$ cat config.mk
export PLATFORM = ihp-sg13g2
export DESIGN_NAME = tdm_burst_demux
export DESIGN_NICKNAME = d
export VERILOG_FILES = /design/src/rtl/tdm_burst_demux.sv
export SDC_FILE = /design/constraint.sdc
export NUM_CORES = 1
export LEC_CHECK = 0
export ABC_CLOCK_PERIOD_IN_PS = 1700
export BUFFER_PORTS_ARGS = -buffer_cell sg13g2_buf_2
export CAP_MARGIN = 20
export CORE_MARGIN = 20
export CORE_UTILIZATION = 45
export CTS_CLUSTER_SIZE = 4
export DETAILED_ROUTE_END_ITERATION = 12
export PLACE_DENSITY = 0.64
export SLEW_MARGIN = 40
export SYNTH_ARGS = -nofsm -noshare
export SYNTH_HDL_FRONTEND = slang
export SYNTH_SLANG_ARGS = --single-unit
$ cat constraint.sdc
create_clock -name clk -period 1.7 [get_ports clk]
set_input_delay 0.34 -clock clk [delete_from_list [all_inputs] [get_ports clk]]
set_output_delay 0.34 -clock clk [all_outputs]
set_load 0.02 [all_outputs]
$ cat src/rtl/tdm_burst_demux.sv
// rtl/tdm_burst_demux.sv - 2-channel TDM burst de-interleaver feeding a small pair FIFO
// Optional stats counters (pair_cnt, drop_cnt) are built when TDM_STATS_EN is defined.
module tdm_burst_demux #(
  parameter int DATA_W = 16,
  parameter int DEPTH  = 8
) (
  input  logic                     clk,
  input  logic                     rst_n,
  input  logic                     in_valid,
  input  logic                     in_sof,
  input  logic                     in_last,
  input  logic [DATA_W-1:0]        in_data,
  output logic                     out_valid,
  input  logic                     out_ready,
  output logic [DATA_W-1:0]        out_din0,
  output logic [DATA_W-1:0]        out_din1,
  output logic [$clog2(DEPTH):0]   level,
  output logic                     overflow,
  output logic                     frame_err,
  output logic [31:0]              pair_cnt,
  output logic [15:0]              drop_cnt
);

  localparam int PTR_W = $clog2(DEPTH);
  localparam int LVL_W = PTR_W + 1;

  typedef enum logic [1:0] {ST_IDLE, ST_CH0, ST_CH1} state_t;

  state_t                  state_q, state_d;
  logic [DATA_W-1:0]       hold_q, hold_d;
  logic [2*DATA_W-1:0]     mem_q [DEPTH];
  logic [PTR_W-1:0]        wr_ptr_q, rd_ptr_q, rd_ptr_d;
  logic [LVL_W-1:0]        level_q, level_d;
  logic                    out_valid_q;
  logic [DATA_W-1:0]       out_din0_q, out_din1_q;
  logic                    overflow_q, frame_err_q;

  logic                    push_req, push_acc, pop, ovf_set, err_set, head_valid;
  logic [1:0]              discard_n;

  always_comb begin
    state_d   = state_q;
    hold_d    = hold_q;
    push_req  = 1'b0;
    err_set   = 1'b0;
    discard_n = 2'd0;
    if (in_valid) begin
      unique case (state_q)
        ST_IDLE: begin
          if (in_sof && !in_last) begin
            hold_d  = in_data;
            state_d = ST_CH1;
          end else begin
            err_set   = 1'b1;
            discard_n = 2'd1;
            state_d   = ST_IDLE;
          end
        end
        ST_CH0: begin
          if (in_last) begin
            err_set   = 1'b1;
            discard_n = 2'd1;
            state_d   = ST_IDLE;
          end else begin
            hold_d  = in_data;
            state_d = ST_CH1;
          end
        end
        ST_CH1: begin
          // A sof here orphans the held ch0; with last it orphans the new word too.
          if (in_sof) begin
            err_set = 1'b1;
            if (in_last) begin
              discard_n = 2'd2;
              state_d   = ST_IDLE;
            end else begin
              discard_n = 2'd1;
              hold_d    = in_data;
              state_d   = ST_CH1;
            end
          end else begin
            push_req = 1'b1;
            state_d  = in_last ? ST_IDLE : ST_CH0;
          end
        end
        default: state_d = ST_IDLE;
      endcase
    end
  end

  assign pop      = out_valid_q & out_ready;
  assign push_acc = push_req & ((level_q < LVL_W'(DEPTH)) | pop);
  assign ovf_set  = push_req & ~push_acc;
  assign rd_ptr_d = rd_ptr_q + PTR_W'(pop);
  assign level_d  = level_q + LVL_W'(push_acc) - LVL_W'(pop);
  // Head presentation uses the pre-push level, giving one cycle of fall-through latency.
  assign head_valid = level_q > LVL_W'(pop);

  always_ff @(posedge clk) begin
    if (push_acc) mem_q[wr_ptr_q] <= {hold_q, in_data};
  end

  always_ff @(posedge clk) begin
    if (!rst_n) begin
      state_q     <= ST_IDLE;
      hold_q      <= '0;
      wr_ptr_q    <= '0;
      rd_ptr_q    <= '0;
      level_q     <= '0;
      out_valid_q <= 1'b0;
      out_din0_q  <= '0;
      out_din1_q  <= '0;
      overflow_q  <= 1'b0;
      frame_err_q <= 1'b0;
    end else begin
      state_q     <= state_d;
      hold_q      <= hold_d;
      wr_ptr_q    <= wr_ptr_q + PTR_W'(push_acc);
      rd_ptr_q    <= rd_ptr_d;
      level_q     <= level_d;
      out_valid_q <= head_valid;
      if (head_valid) begin
        out_din0_q <= mem_q[rd_ptr_d][2*DATA_W-1:DATA_W];
        out_din1_q <= mem_q[rd_ptr_d][DATA_W-1:0];
      end
      overflow_q  <= overflow_q | ovf_set;
      frame_err_q <= frame_err_q | err_set;
    end
  end

  assign out_valid = out_valid_q;
  assign out_din0  = out_din0_q;
  assign out_din1  = out_din1_q;
  assign level     = level_q;
  assign overflow  = overflow_q;
  assign frame_err = frame_err_q;

`ifdef TDM_STATS_EN
  logic [31:0] pair_cnt_q;
  logic [15:0] drop_cnt_q;
  logic [15:0] drop_inc;

  assign drop_inc = ovf_set ? 16'd2 : 16'(discard_n);

  always_ff @(posedge clk) begin
    if (!rst_n) begin
      pair_cnt_q <= '0;
      drop_cnt_q <= '0;
    end else begin
      pair_cnt_q <= pair_cnt_q + 32'(push_acc);
      drop_cnt_q <= drop_cnt_q + drop_inc;
    end
  end

  assign pair_cnt = pair_cnt_q;
  assign drop_cnt = drop_cnt_q;
`else
  logic unused_stats;
  assign unused_stats = ^discard_n;
  assign pair_cnt     = 32'd0;
  assign drop_cnt     = 16'd0;
`endif

endmodule
==> metrics, run 1 <==
violated checks=fanout limit; Final Power=22.9 mW; number of remaining DRC errors=0; post-synth cell types=29; RR Startpoint=rd_ptr_q[0]$_SDFF_PN0_; Final HPWL DP=35.4 mm; dominant cells by area after synthesis=dfrbpq_1 59%, mux2_1 22%, mux4_1 4.4%; crit share post-route=90.5%; post_cts resized=0; ys flop type=dfrbpq_1; largest net degree at the start of global routing=17; n_diodes=0; post-synth top area share=58.8%; setup bufs post-CTS=0; starting density of the core=46.0%; Via Count=8945; total wire length=48.0 mm; fmax=0.650 GHz; TritonCTS clock tree=done; FF-to-FF setup slack=160 ps; root buf cell=buf_8; Die ar.=80100 sq um; CP cell instances=nand4_1 > xor2_1 > buf_8 > buf_8 > buf_4 > mux2_1 > a221oi_1 > o21ai_1; kind of critical path=register to register; row cnt=63; max-fanout violation count=1; CTS sink cnt=319; CTS Hold Bufs=0; fin nets=1635; Hold Violations, Final=0; largest family of logic cells by synthesized area=multiplexers; drt via density=5.55; Inst Count DP=1511; CP required=1960 ps; fin cells=1612; CP dominant cell by count=buf_8; leakage=1730 nW; TritonCTS Buffers=97; PD cells=663 nW/um^2; clock-pin slew on the worst setup and hold paths=20 ps; gpl congestion=0.501; area share of xor/xnor cells in the synthesized design=0.491%; synthesized flop and latch total=319; number of detailed-route iterations in the first pass=4; Clock H-tree levels=4; mux share of post-synthesis cell area=26.3%; sequential area share after synthesis=58.8%; antenna violations before repair=0; R2R cell count=8; most frequent cell after synthesis=mux2_1; total congestion overflow=0; top cells by instance count after synthesis=320 x mux2_1, 319 x dfrbpq_1, 107 x buf_1; Metal3 WL=22.5 mm; Metal2 wire length=25.0 mm; first-pass GRT wire length=72.9 mm; worst flop-to-flop path endpoint=out_din1[9]$_SDFFE_PN0N_; post-route ant nets=0; CP max stage delay=230 ps; maxcap violations=0; CP startpoint kind=register; clk buf depth=3; hold path depth=2; minimum clock period=1540 ps; vias in the first global route=9917; CP max stage cell=dfrbpq_1; status=finished with violations; RSZ-0062 raised after global routing=no; DR WL/cell=29.8 um; maximum vdd drop=7.31 mV; compound-cell area share of the yosys netlist=3.81%; Crit Path Max Fanout=8; core area=57800 sq um; final setup vio count=0; Total Routing Usage GR=7.85%; Critical Path End Type=register; Metal4 wire length=564 um; hold_sp=in_data[7]; Slew HR=90.1%; Max Clock Skew=7.86 ps; Clock Latency Late Sink=400 ps; Die X-Extent=283 um; Worst-Margin Slew=249 ps; Mean Syn Cell Area=24.4 sq um; post-synth top area cell=dfrbpq_1; share of cells above drive strength 1=15.1%; Pins Over Slew Limit=0; I/O pin total=109; worst path arrival time=1800 ps; synthesized area=26600 sq um; P&R area growth vs syn=30.0%; synthesized netlist cell count=1090; Yosys Warn Count=1; Buffers on Ports=60; Min-Delay Endpoint=mem_q[1][7]$_DFFE_PP_; Well Taps=0; drt initial violations=367; Hold WC Path Type=primary input to register; simple-gate share of the synthesized area=4.85%; Die Ht=283 um
-- flip-flops by register name, indices dropped and copies added, names as in the netlist --
name,count
frame_err,1
hold_q,16
level,4
mem_q,256
out_din0,16
out_din1,16
out_valid,1
overflow,1
rd_ptr_q,3
state_q,2
wr_ptr_q,3
-- cell type report --
type / count / area [sq um]
Timing Repair Buffer: 214 / 2420
Tie cell: 367 / 2660
Clock inverter: 1 / 5.44
Inverter: 7 / 38.1
Clock buffer: 97 / 4380
Fill cell: 2789 / 23300
Sequential cell: 319 / 15600
Multi-Input combinational cell: 607 / 9420
-- worst max-delay path, delay by kind of cell, from the launching register on --
kind / cells / cell delay [ps]
buffers and inverters: 3 / 370
AOI/OAI and AO/OA: 2 / 320
DFF: 1 / 230
muxes: 1 / 200
and+or+nand+nor: 1 / 150
xor gates and xnor gates: 1 / 130
-- layout by cell type (no fill, tap or decap) --
master / instances
a21oi_1: 24
a221oi_1: 32
a22oi_1: 2
and2_1: 5
and3_1: 1
buf_1: 75
buf_16: 98
buf_2: 86
buf_4: 22
buf_8: 30
dfrbpq_1: 319
inv_1: 8
mux2_1: 320
mux4_1: 31
nand2_1: 52
nand2_2: 1
nand2b_1: 22
nand3_1: 10
nand4_1: 3
nor2_1: 46
nor2_2: 1
nor3_1: 5
nor3_2: 5
nor4_1: 2
o21ai_1: 34
or3_1: 2
tiehi: 319
tielo: 48
xnor2_1: 6
xor2_1: 3
-- cell families after synthesis --
kind of cell	after synthesis
muxes	351
other	2
AOI/OAI and AO/OA	92
xor gates and xnor gates	9
and+or+nand+nor	155
buffers and inverters	162
DFF	319
-- per-layer routing --
metal   GRT usage (%)  part of all wire (%)
Metal3           13.3                    47
Metal5              0                     0
Metal2           18.5                    52
Metal4          0.107                   1.2
-- worst max-delay path by stage --
| stage | cells past startpoint | slack [ps] | from | endpoint |
|---|---|---|---|---|
| 2_1_floorplan | 9 | 210 | out_ready | mem_q[0][16]$_DFFE_PP_ |
| 6_report | 8 | 160 | rd_ptr_q[0]$_SDFF_PN0_ | out_din1[9]$_SDFFE_PN0N_ |
| 4_1_cts | 7 | 100 | state_q[0]$_SDFFE_PN0P_ | mem_q[5][18]$_DFFE_PP_ |
| 3_3_place_gp | 9 | -60 | out_ready | out_din1[9]$_SDFFE_PN0N_ |
| 3_5_place_dp | 8 | -50 | in_sof | mem_q[5][31]$_DFFE_PP_ |
| 5_1_grt | 9 | 20 | out_valid$_SDFF_PN0_ | out_din1[7]$_SDFFE_PN0N_ |
-- power breakdown --
part,internal [mW],total [mW],switching (mW)
registers,10.5,10.6,0.0913
logic,0.455,1.14,0.681
clock network,8.21,11.2,2.99
total,19.2,22.9,3.76
-- through the flow --
| stage | area (sq um) | setup WS (ps) | utilization, % | hold WS (ps) | setup TNS, ps |
|---|---|---|---|---|---|
| 2_1_floorplan | 29200 | 214 | - | 295 | 0 |
| 3_3_place_gp | 30100 | -58.2 | 52.1 | 275 | -294 |
| 3_5_place_dp | 30100 | -51.4 | 52.1 | 280 | -309 |
| 4_1_cts | 34500 | 97.1 | 59.7 | 105 | 0 |
| 5_1_grt | 34500 | 24.3 | 59.7 | 103 | 0 |
| 6_report | 34500 | 162 | 59.7 | 146 | 0 |
Note: power is estimated with default switching activity, not from simulation.
==> inputs of run 2 (changes only) <==
--- a/config.mk
+++ b/config.mk
@@ -13,6 +13,7 @@
 export CTS_CLUSTER_SIZE = 4
 export DETAILED_ROUTE_END_ITERATION = 12
 export PLACE_DENSITY = 0.64
+export REMOVE_ABC_BUFFERS = 1
 export SLEW_MARGIN = 40
 export SYNTH_ARGS = -nofsm -noshare
 export SYNTH_HDL_FRONTEND = slang
==> metrics, run 2 (synthesized netlist as in run 1, its figures left out) <==
clk buf depth=3; root buf cell=buf_8; PD cells=665 nW/um^2; fin nets=1640; setup bufs post-CTS=0; max-fanout violation count=1; antenna violations before repair=0; Crit Path Max Fanout=8; CP cell instances=nand4_1 > xor2_1 > buf_8 > buf_1 > mux4_1 > nor2_1 > o21ai_1; row cnt=63; Die ar.=80100 sq um; Worst-Margin Slew=299 ps; Die X-Extent=283 um; I/O pin total=109; minimum clock period=1520 ps; Register Area=15600 sq um; drt via density=5.56; Die Ht=283 um; TritonCTS Buffers=97; core area=57800 sq um; CTS Hold Bufs=0; CP max stage delay=300 ps; Hold Violations, Final=0; CP max stage cell=mux4_1; Cell Area, Placed=30100 sq um; Biggest register=mem_q; crit share post-route=89.3%; final setup vio count=0; Max Clock Skew=7.52 ps; hold_sp=rst_n; Inst Count DP=1519; most frequent cells in the layout=320 x mux2_1, 319 x dfrbpq_1, 319 x tiehi; area occupied by multi-input gates=9420 sq um; fmax=0.658 GHz; total congestion overflow=0; RR Startpoint=rd_ptr_q[0]$_SDFF_PN0_; Slew HR=88.1%; Clock Latency Late Sink=400 ps; P&R area growth vs syn=29.8%; post-route ant nets=0; first-pass GRT wire length=73.9 mm; final instance area=34500 sq um; Via Count=8994; Final HPWL DP=34.3 mm; max reg flops=256; vias in the first global route=9997; RSZ-0062 raised after global routing=no; Pins Over Slew Limit=0; clock-pin slew on the worst setup and hold paths=20 ps; most common cell after layout, fill and taps aside=mux2_1; Well Taps=0; largest net degree at the start of global routing=17; maxcap violations=0; drt initial violations=343; share of cells above drive strength 1=14.8%; maximum vdd drop=12.8 mV; CP startpoint kind=register; Placement Setup Slack=2.74 ps; Final TNS setup=0 ps; Hold WC Path Type=primary input to register; status=finished with violations; kind of critical path=register to register; post_cts resized=0; Clock H-tree levels=4; Total Routing Usage GR=7.95%; violated checks=fanout limit; CP required=1970 ps; number of detailed-route iterations in the first pass=4; worst path arrival time=1790 ps; starting density of the core=46.0%; Crit. Startpoint=rd_ptr_q[0]$_SDFF_PN0_; Critical Path End Type=register; Final Power=22.9 mW; leakage=1740 nW; DR WL/cell=29.6 um; Buffers on Ports=60; n_diodes=0; fin worst setup slack=181 ps; fin cells=1617; gpl congestion=0.489; Layout fillers=2773; total wire length=47.8 mm; number of remaining DRC errors=0; TritonCTS clock tree=done; CTS sink cnt=319
## run 2: cell types whose count changed in the layout (fill, tap and decap cells not counted)
| cell | before | now |
|---|---|---|
| buf_1 | 75 | 84 |
| buf_2 | 86 | 83 |
| buf_4 | 22 | 25 |
| buf_8 | 30 | 27 |
| buf_16 | 98 | 97 |
## run 2: final timing paths
path	to	slack [ps]	cells past startpoint
max	out_din1[7]$_SDFFE_PN0N_	180	7
min reg2reg	out_din0[11]$_SDFFE_PN0N_	280	2
min	rd_ptr_q[1]$_SDFF_PN0_	140	2
max reg2reg	out_din1[7]$_SDFFE_PN0N_	180	7
## run 2: cell type report
| type | instances | share of cell area (%) |
|---|---|---|
| sequential | 319 | 45.3 |
| multi-input combinational | 607 | 27.3 |
| clock buffer | 97 | 12.7 |
| tie | 367 | 7.72 |
| timing repair buffer | 219 | 6.91 |
| inverter | 7 | 0.110 |
| clock inverter | 1 | 0.0158 |
## run 2: per-stage QoR
stage / utilization, % / hold slack, ps
floorplan: - / 295
global placement: 52.1 / 272
detailed placement: 52.1 / 275
CTS: 59.7 / 99.6
global route: 59.7 / 82.0
finish: 59.7 / 137
## run 2: per-layer routing
metal / track usage (%) / wire (um)
Metal2: 19.7 / 26600
Metal3: 12.7 / 20800
Metal5: 0 / 6
Metal4: 0.0375 / 392
## run 2: report_power, final
group	internal [mW]	switching, mW
logic	0.482	0.683
registers	10.5	0.0950
clock network	8.21	2.98
total	19.2	3.76
## run 2: critical path, delay by kind of cell (launching register included)
kind / cells / cell delay (ps)
AOI/OAI and AO/OA: 1 / 90
xor gates and xnor gates: 1 / 130
buffers and inverters: 2 / 400
DFF: 1 / 220
muxes: 1 / 300
and+or+nand+nor: 2 / 250
==> inputs of run 3 (changes only) <==
--- a/config.mk
+++ b/config.mk
@@ -12,6 +12,7 @@
 export CORE_UTILIZATION = 45
 export CTS_CLUSTER_SIZE = 4
 export DETAILED_ROUTE_END_ITERATION = 12
+export HOLD_SLACK_MARGIN = 0.15
 export PLACE_DENSITY = 0.64
 export REMOVE_ABC_BUFFERS = 1
 export SLEW_MARGIN = 40
==> metrics, run 3 (synthesized netlist as in run 1, its figures left out) <==
status=finished with violations; violated checks=fanout limit; Slew HR=88.2%; number of remaining DRC errors=0; starting density of the core=46.0%; Via Count=9047; setup bufs post-CTS=0; fin nets=1659; fin cells=1636; final core utilization=60.2%; Critical Path End Type=register; final instance area=34800 sq um; final setup vio count=0; vias in the first global route=10047; core area=57800 sq um; Final TNS setup=0 ps; root buf cell=buf_8; fmax=0.640 GHz; Cell Area, Placed=30100 sq um; Buffers on Ports=60; FF-to-FF setup slack=190 ps; Placement Setup Slack=2.74 ps; most common cell after layout, fill and taps aside=mux2_1; Pins Over Slew Limit=0; RR Startpoint=rd_ptr_q[0]$_SDFF_PN0_; Min Hold Slack=275 ps; post-route ant nets=0; DR WL/cell=29.3 um; Crit. Startpoint=in_valid; Clock H-tree levels=4; Inst Count DP=1519; fin worst setup slack=139 ps; share of cells above drive strength 1=14.6%; Crit Path Max Fanout=7; I/O pin total=109; Die Ht=283 um; total wire length=47.9 mm; post_cts resized=0; CTS Hold Bufs=16; CP required=1970 ps; hold_sp=in_sof; Total Routing Usage GR=7.97%; max-fanout violation count=1; maxcap violations=0; largest net degree at the start of global routing=17; max reg flops=256; Hold Violations, Final=0; n_diodes=0; Hold WC Path Type=primary input to register; TritonCTS Buffers=97; Die ar.=80100 sq um; maximum vdd drop=12.8 mV; kind of critical path=primary input to register; drt initial violations=361; crit share post-route=91.8%; antenna violations before repair=0; Biggest register=mem_q; row cnt=63; TritonCTS clock tree=done; Worst-Margin Slew=295 ps; clk buf depth=3; gpl congestion=0.489; PD cells=659 nW/um^2; Final Power=23.0 mW; CP startpoint kind=primary input; clock-pin slew on the worst setup and hold paths=20 ps; leakage=1730 nW; P&R area growth vs syn=31.0%; CTS sink cnt=319; Well Taps=0; first-pass GRT wire length=74.2 mm; most frequent cells in the layout=320 x mux2_1, 319 x dfrbpq_1, 319 x tiehi; minimum clock period=1560 ps; worst path arrival time=1830 ps; RSZ-0062 raised after global routing=no; number of detailed-route iterations in the first pass=4; Clock Latency Late Sink=400 ps; drt via density=5.53; Die X-Extent=283 um; Final HPWL DP=34.3 mm; Max Clock Skew=6.73 ps; total congestion overflow=0
==> run 3: cell types whose count changed in the layout (fill, tap and decap cells not counted) <==
cell,delta
dlygate4sd3_1,+19
==> run 3: final cells by class <==
cell class | count | area [sq um]
fillers | 2752 | 23000
flip-flops and latches | 319 | 15600
multi-input cells | 607 | 9420
clock buffers | 97 | 4380
repair buffers | 238 | 2690
tie cells | 367 | 2660
inverters | 7 | 38.1
clock inverters | 1 | 5.44
==> run 3: critical path, stage by stage <==
cell and delay, ps:
dlygate4sd3_1 350, buf_2 100, nand3_1 110, buf_1 110, nor3_2 170, nand3_1 170, buf_4 160, buf_2 160
mux2_1 160
==> run 3: worst paths after layout <==
check	endpoint	cells past startpoint
max	mem_q[3][6]$_DFFE_PP_	9
min	frame_err$_SDFF_PN0_	5
max reg2reg	out_din1[7]$_SDFFE_PN0N_	7
min reg2reg	out_din0[11]$_SDFFE_PN0N_	2
==> run 3: power breakdown <==
part | internal, mW | switching [mW]
registers | 10.5 | 0.0946
clock network | 8.21 | 2.98
logic | 0.505 | 0.687
total | 19.2 | 3.76
==> run 3: per-layer routing <==
layer | wire length (um) | global-route usage, %
Metal5 | 0 | 0
Metal2 | 26600 | 19.8
Metal4 | 535 | 0.0375
Metal3 | 20800 | 12.7
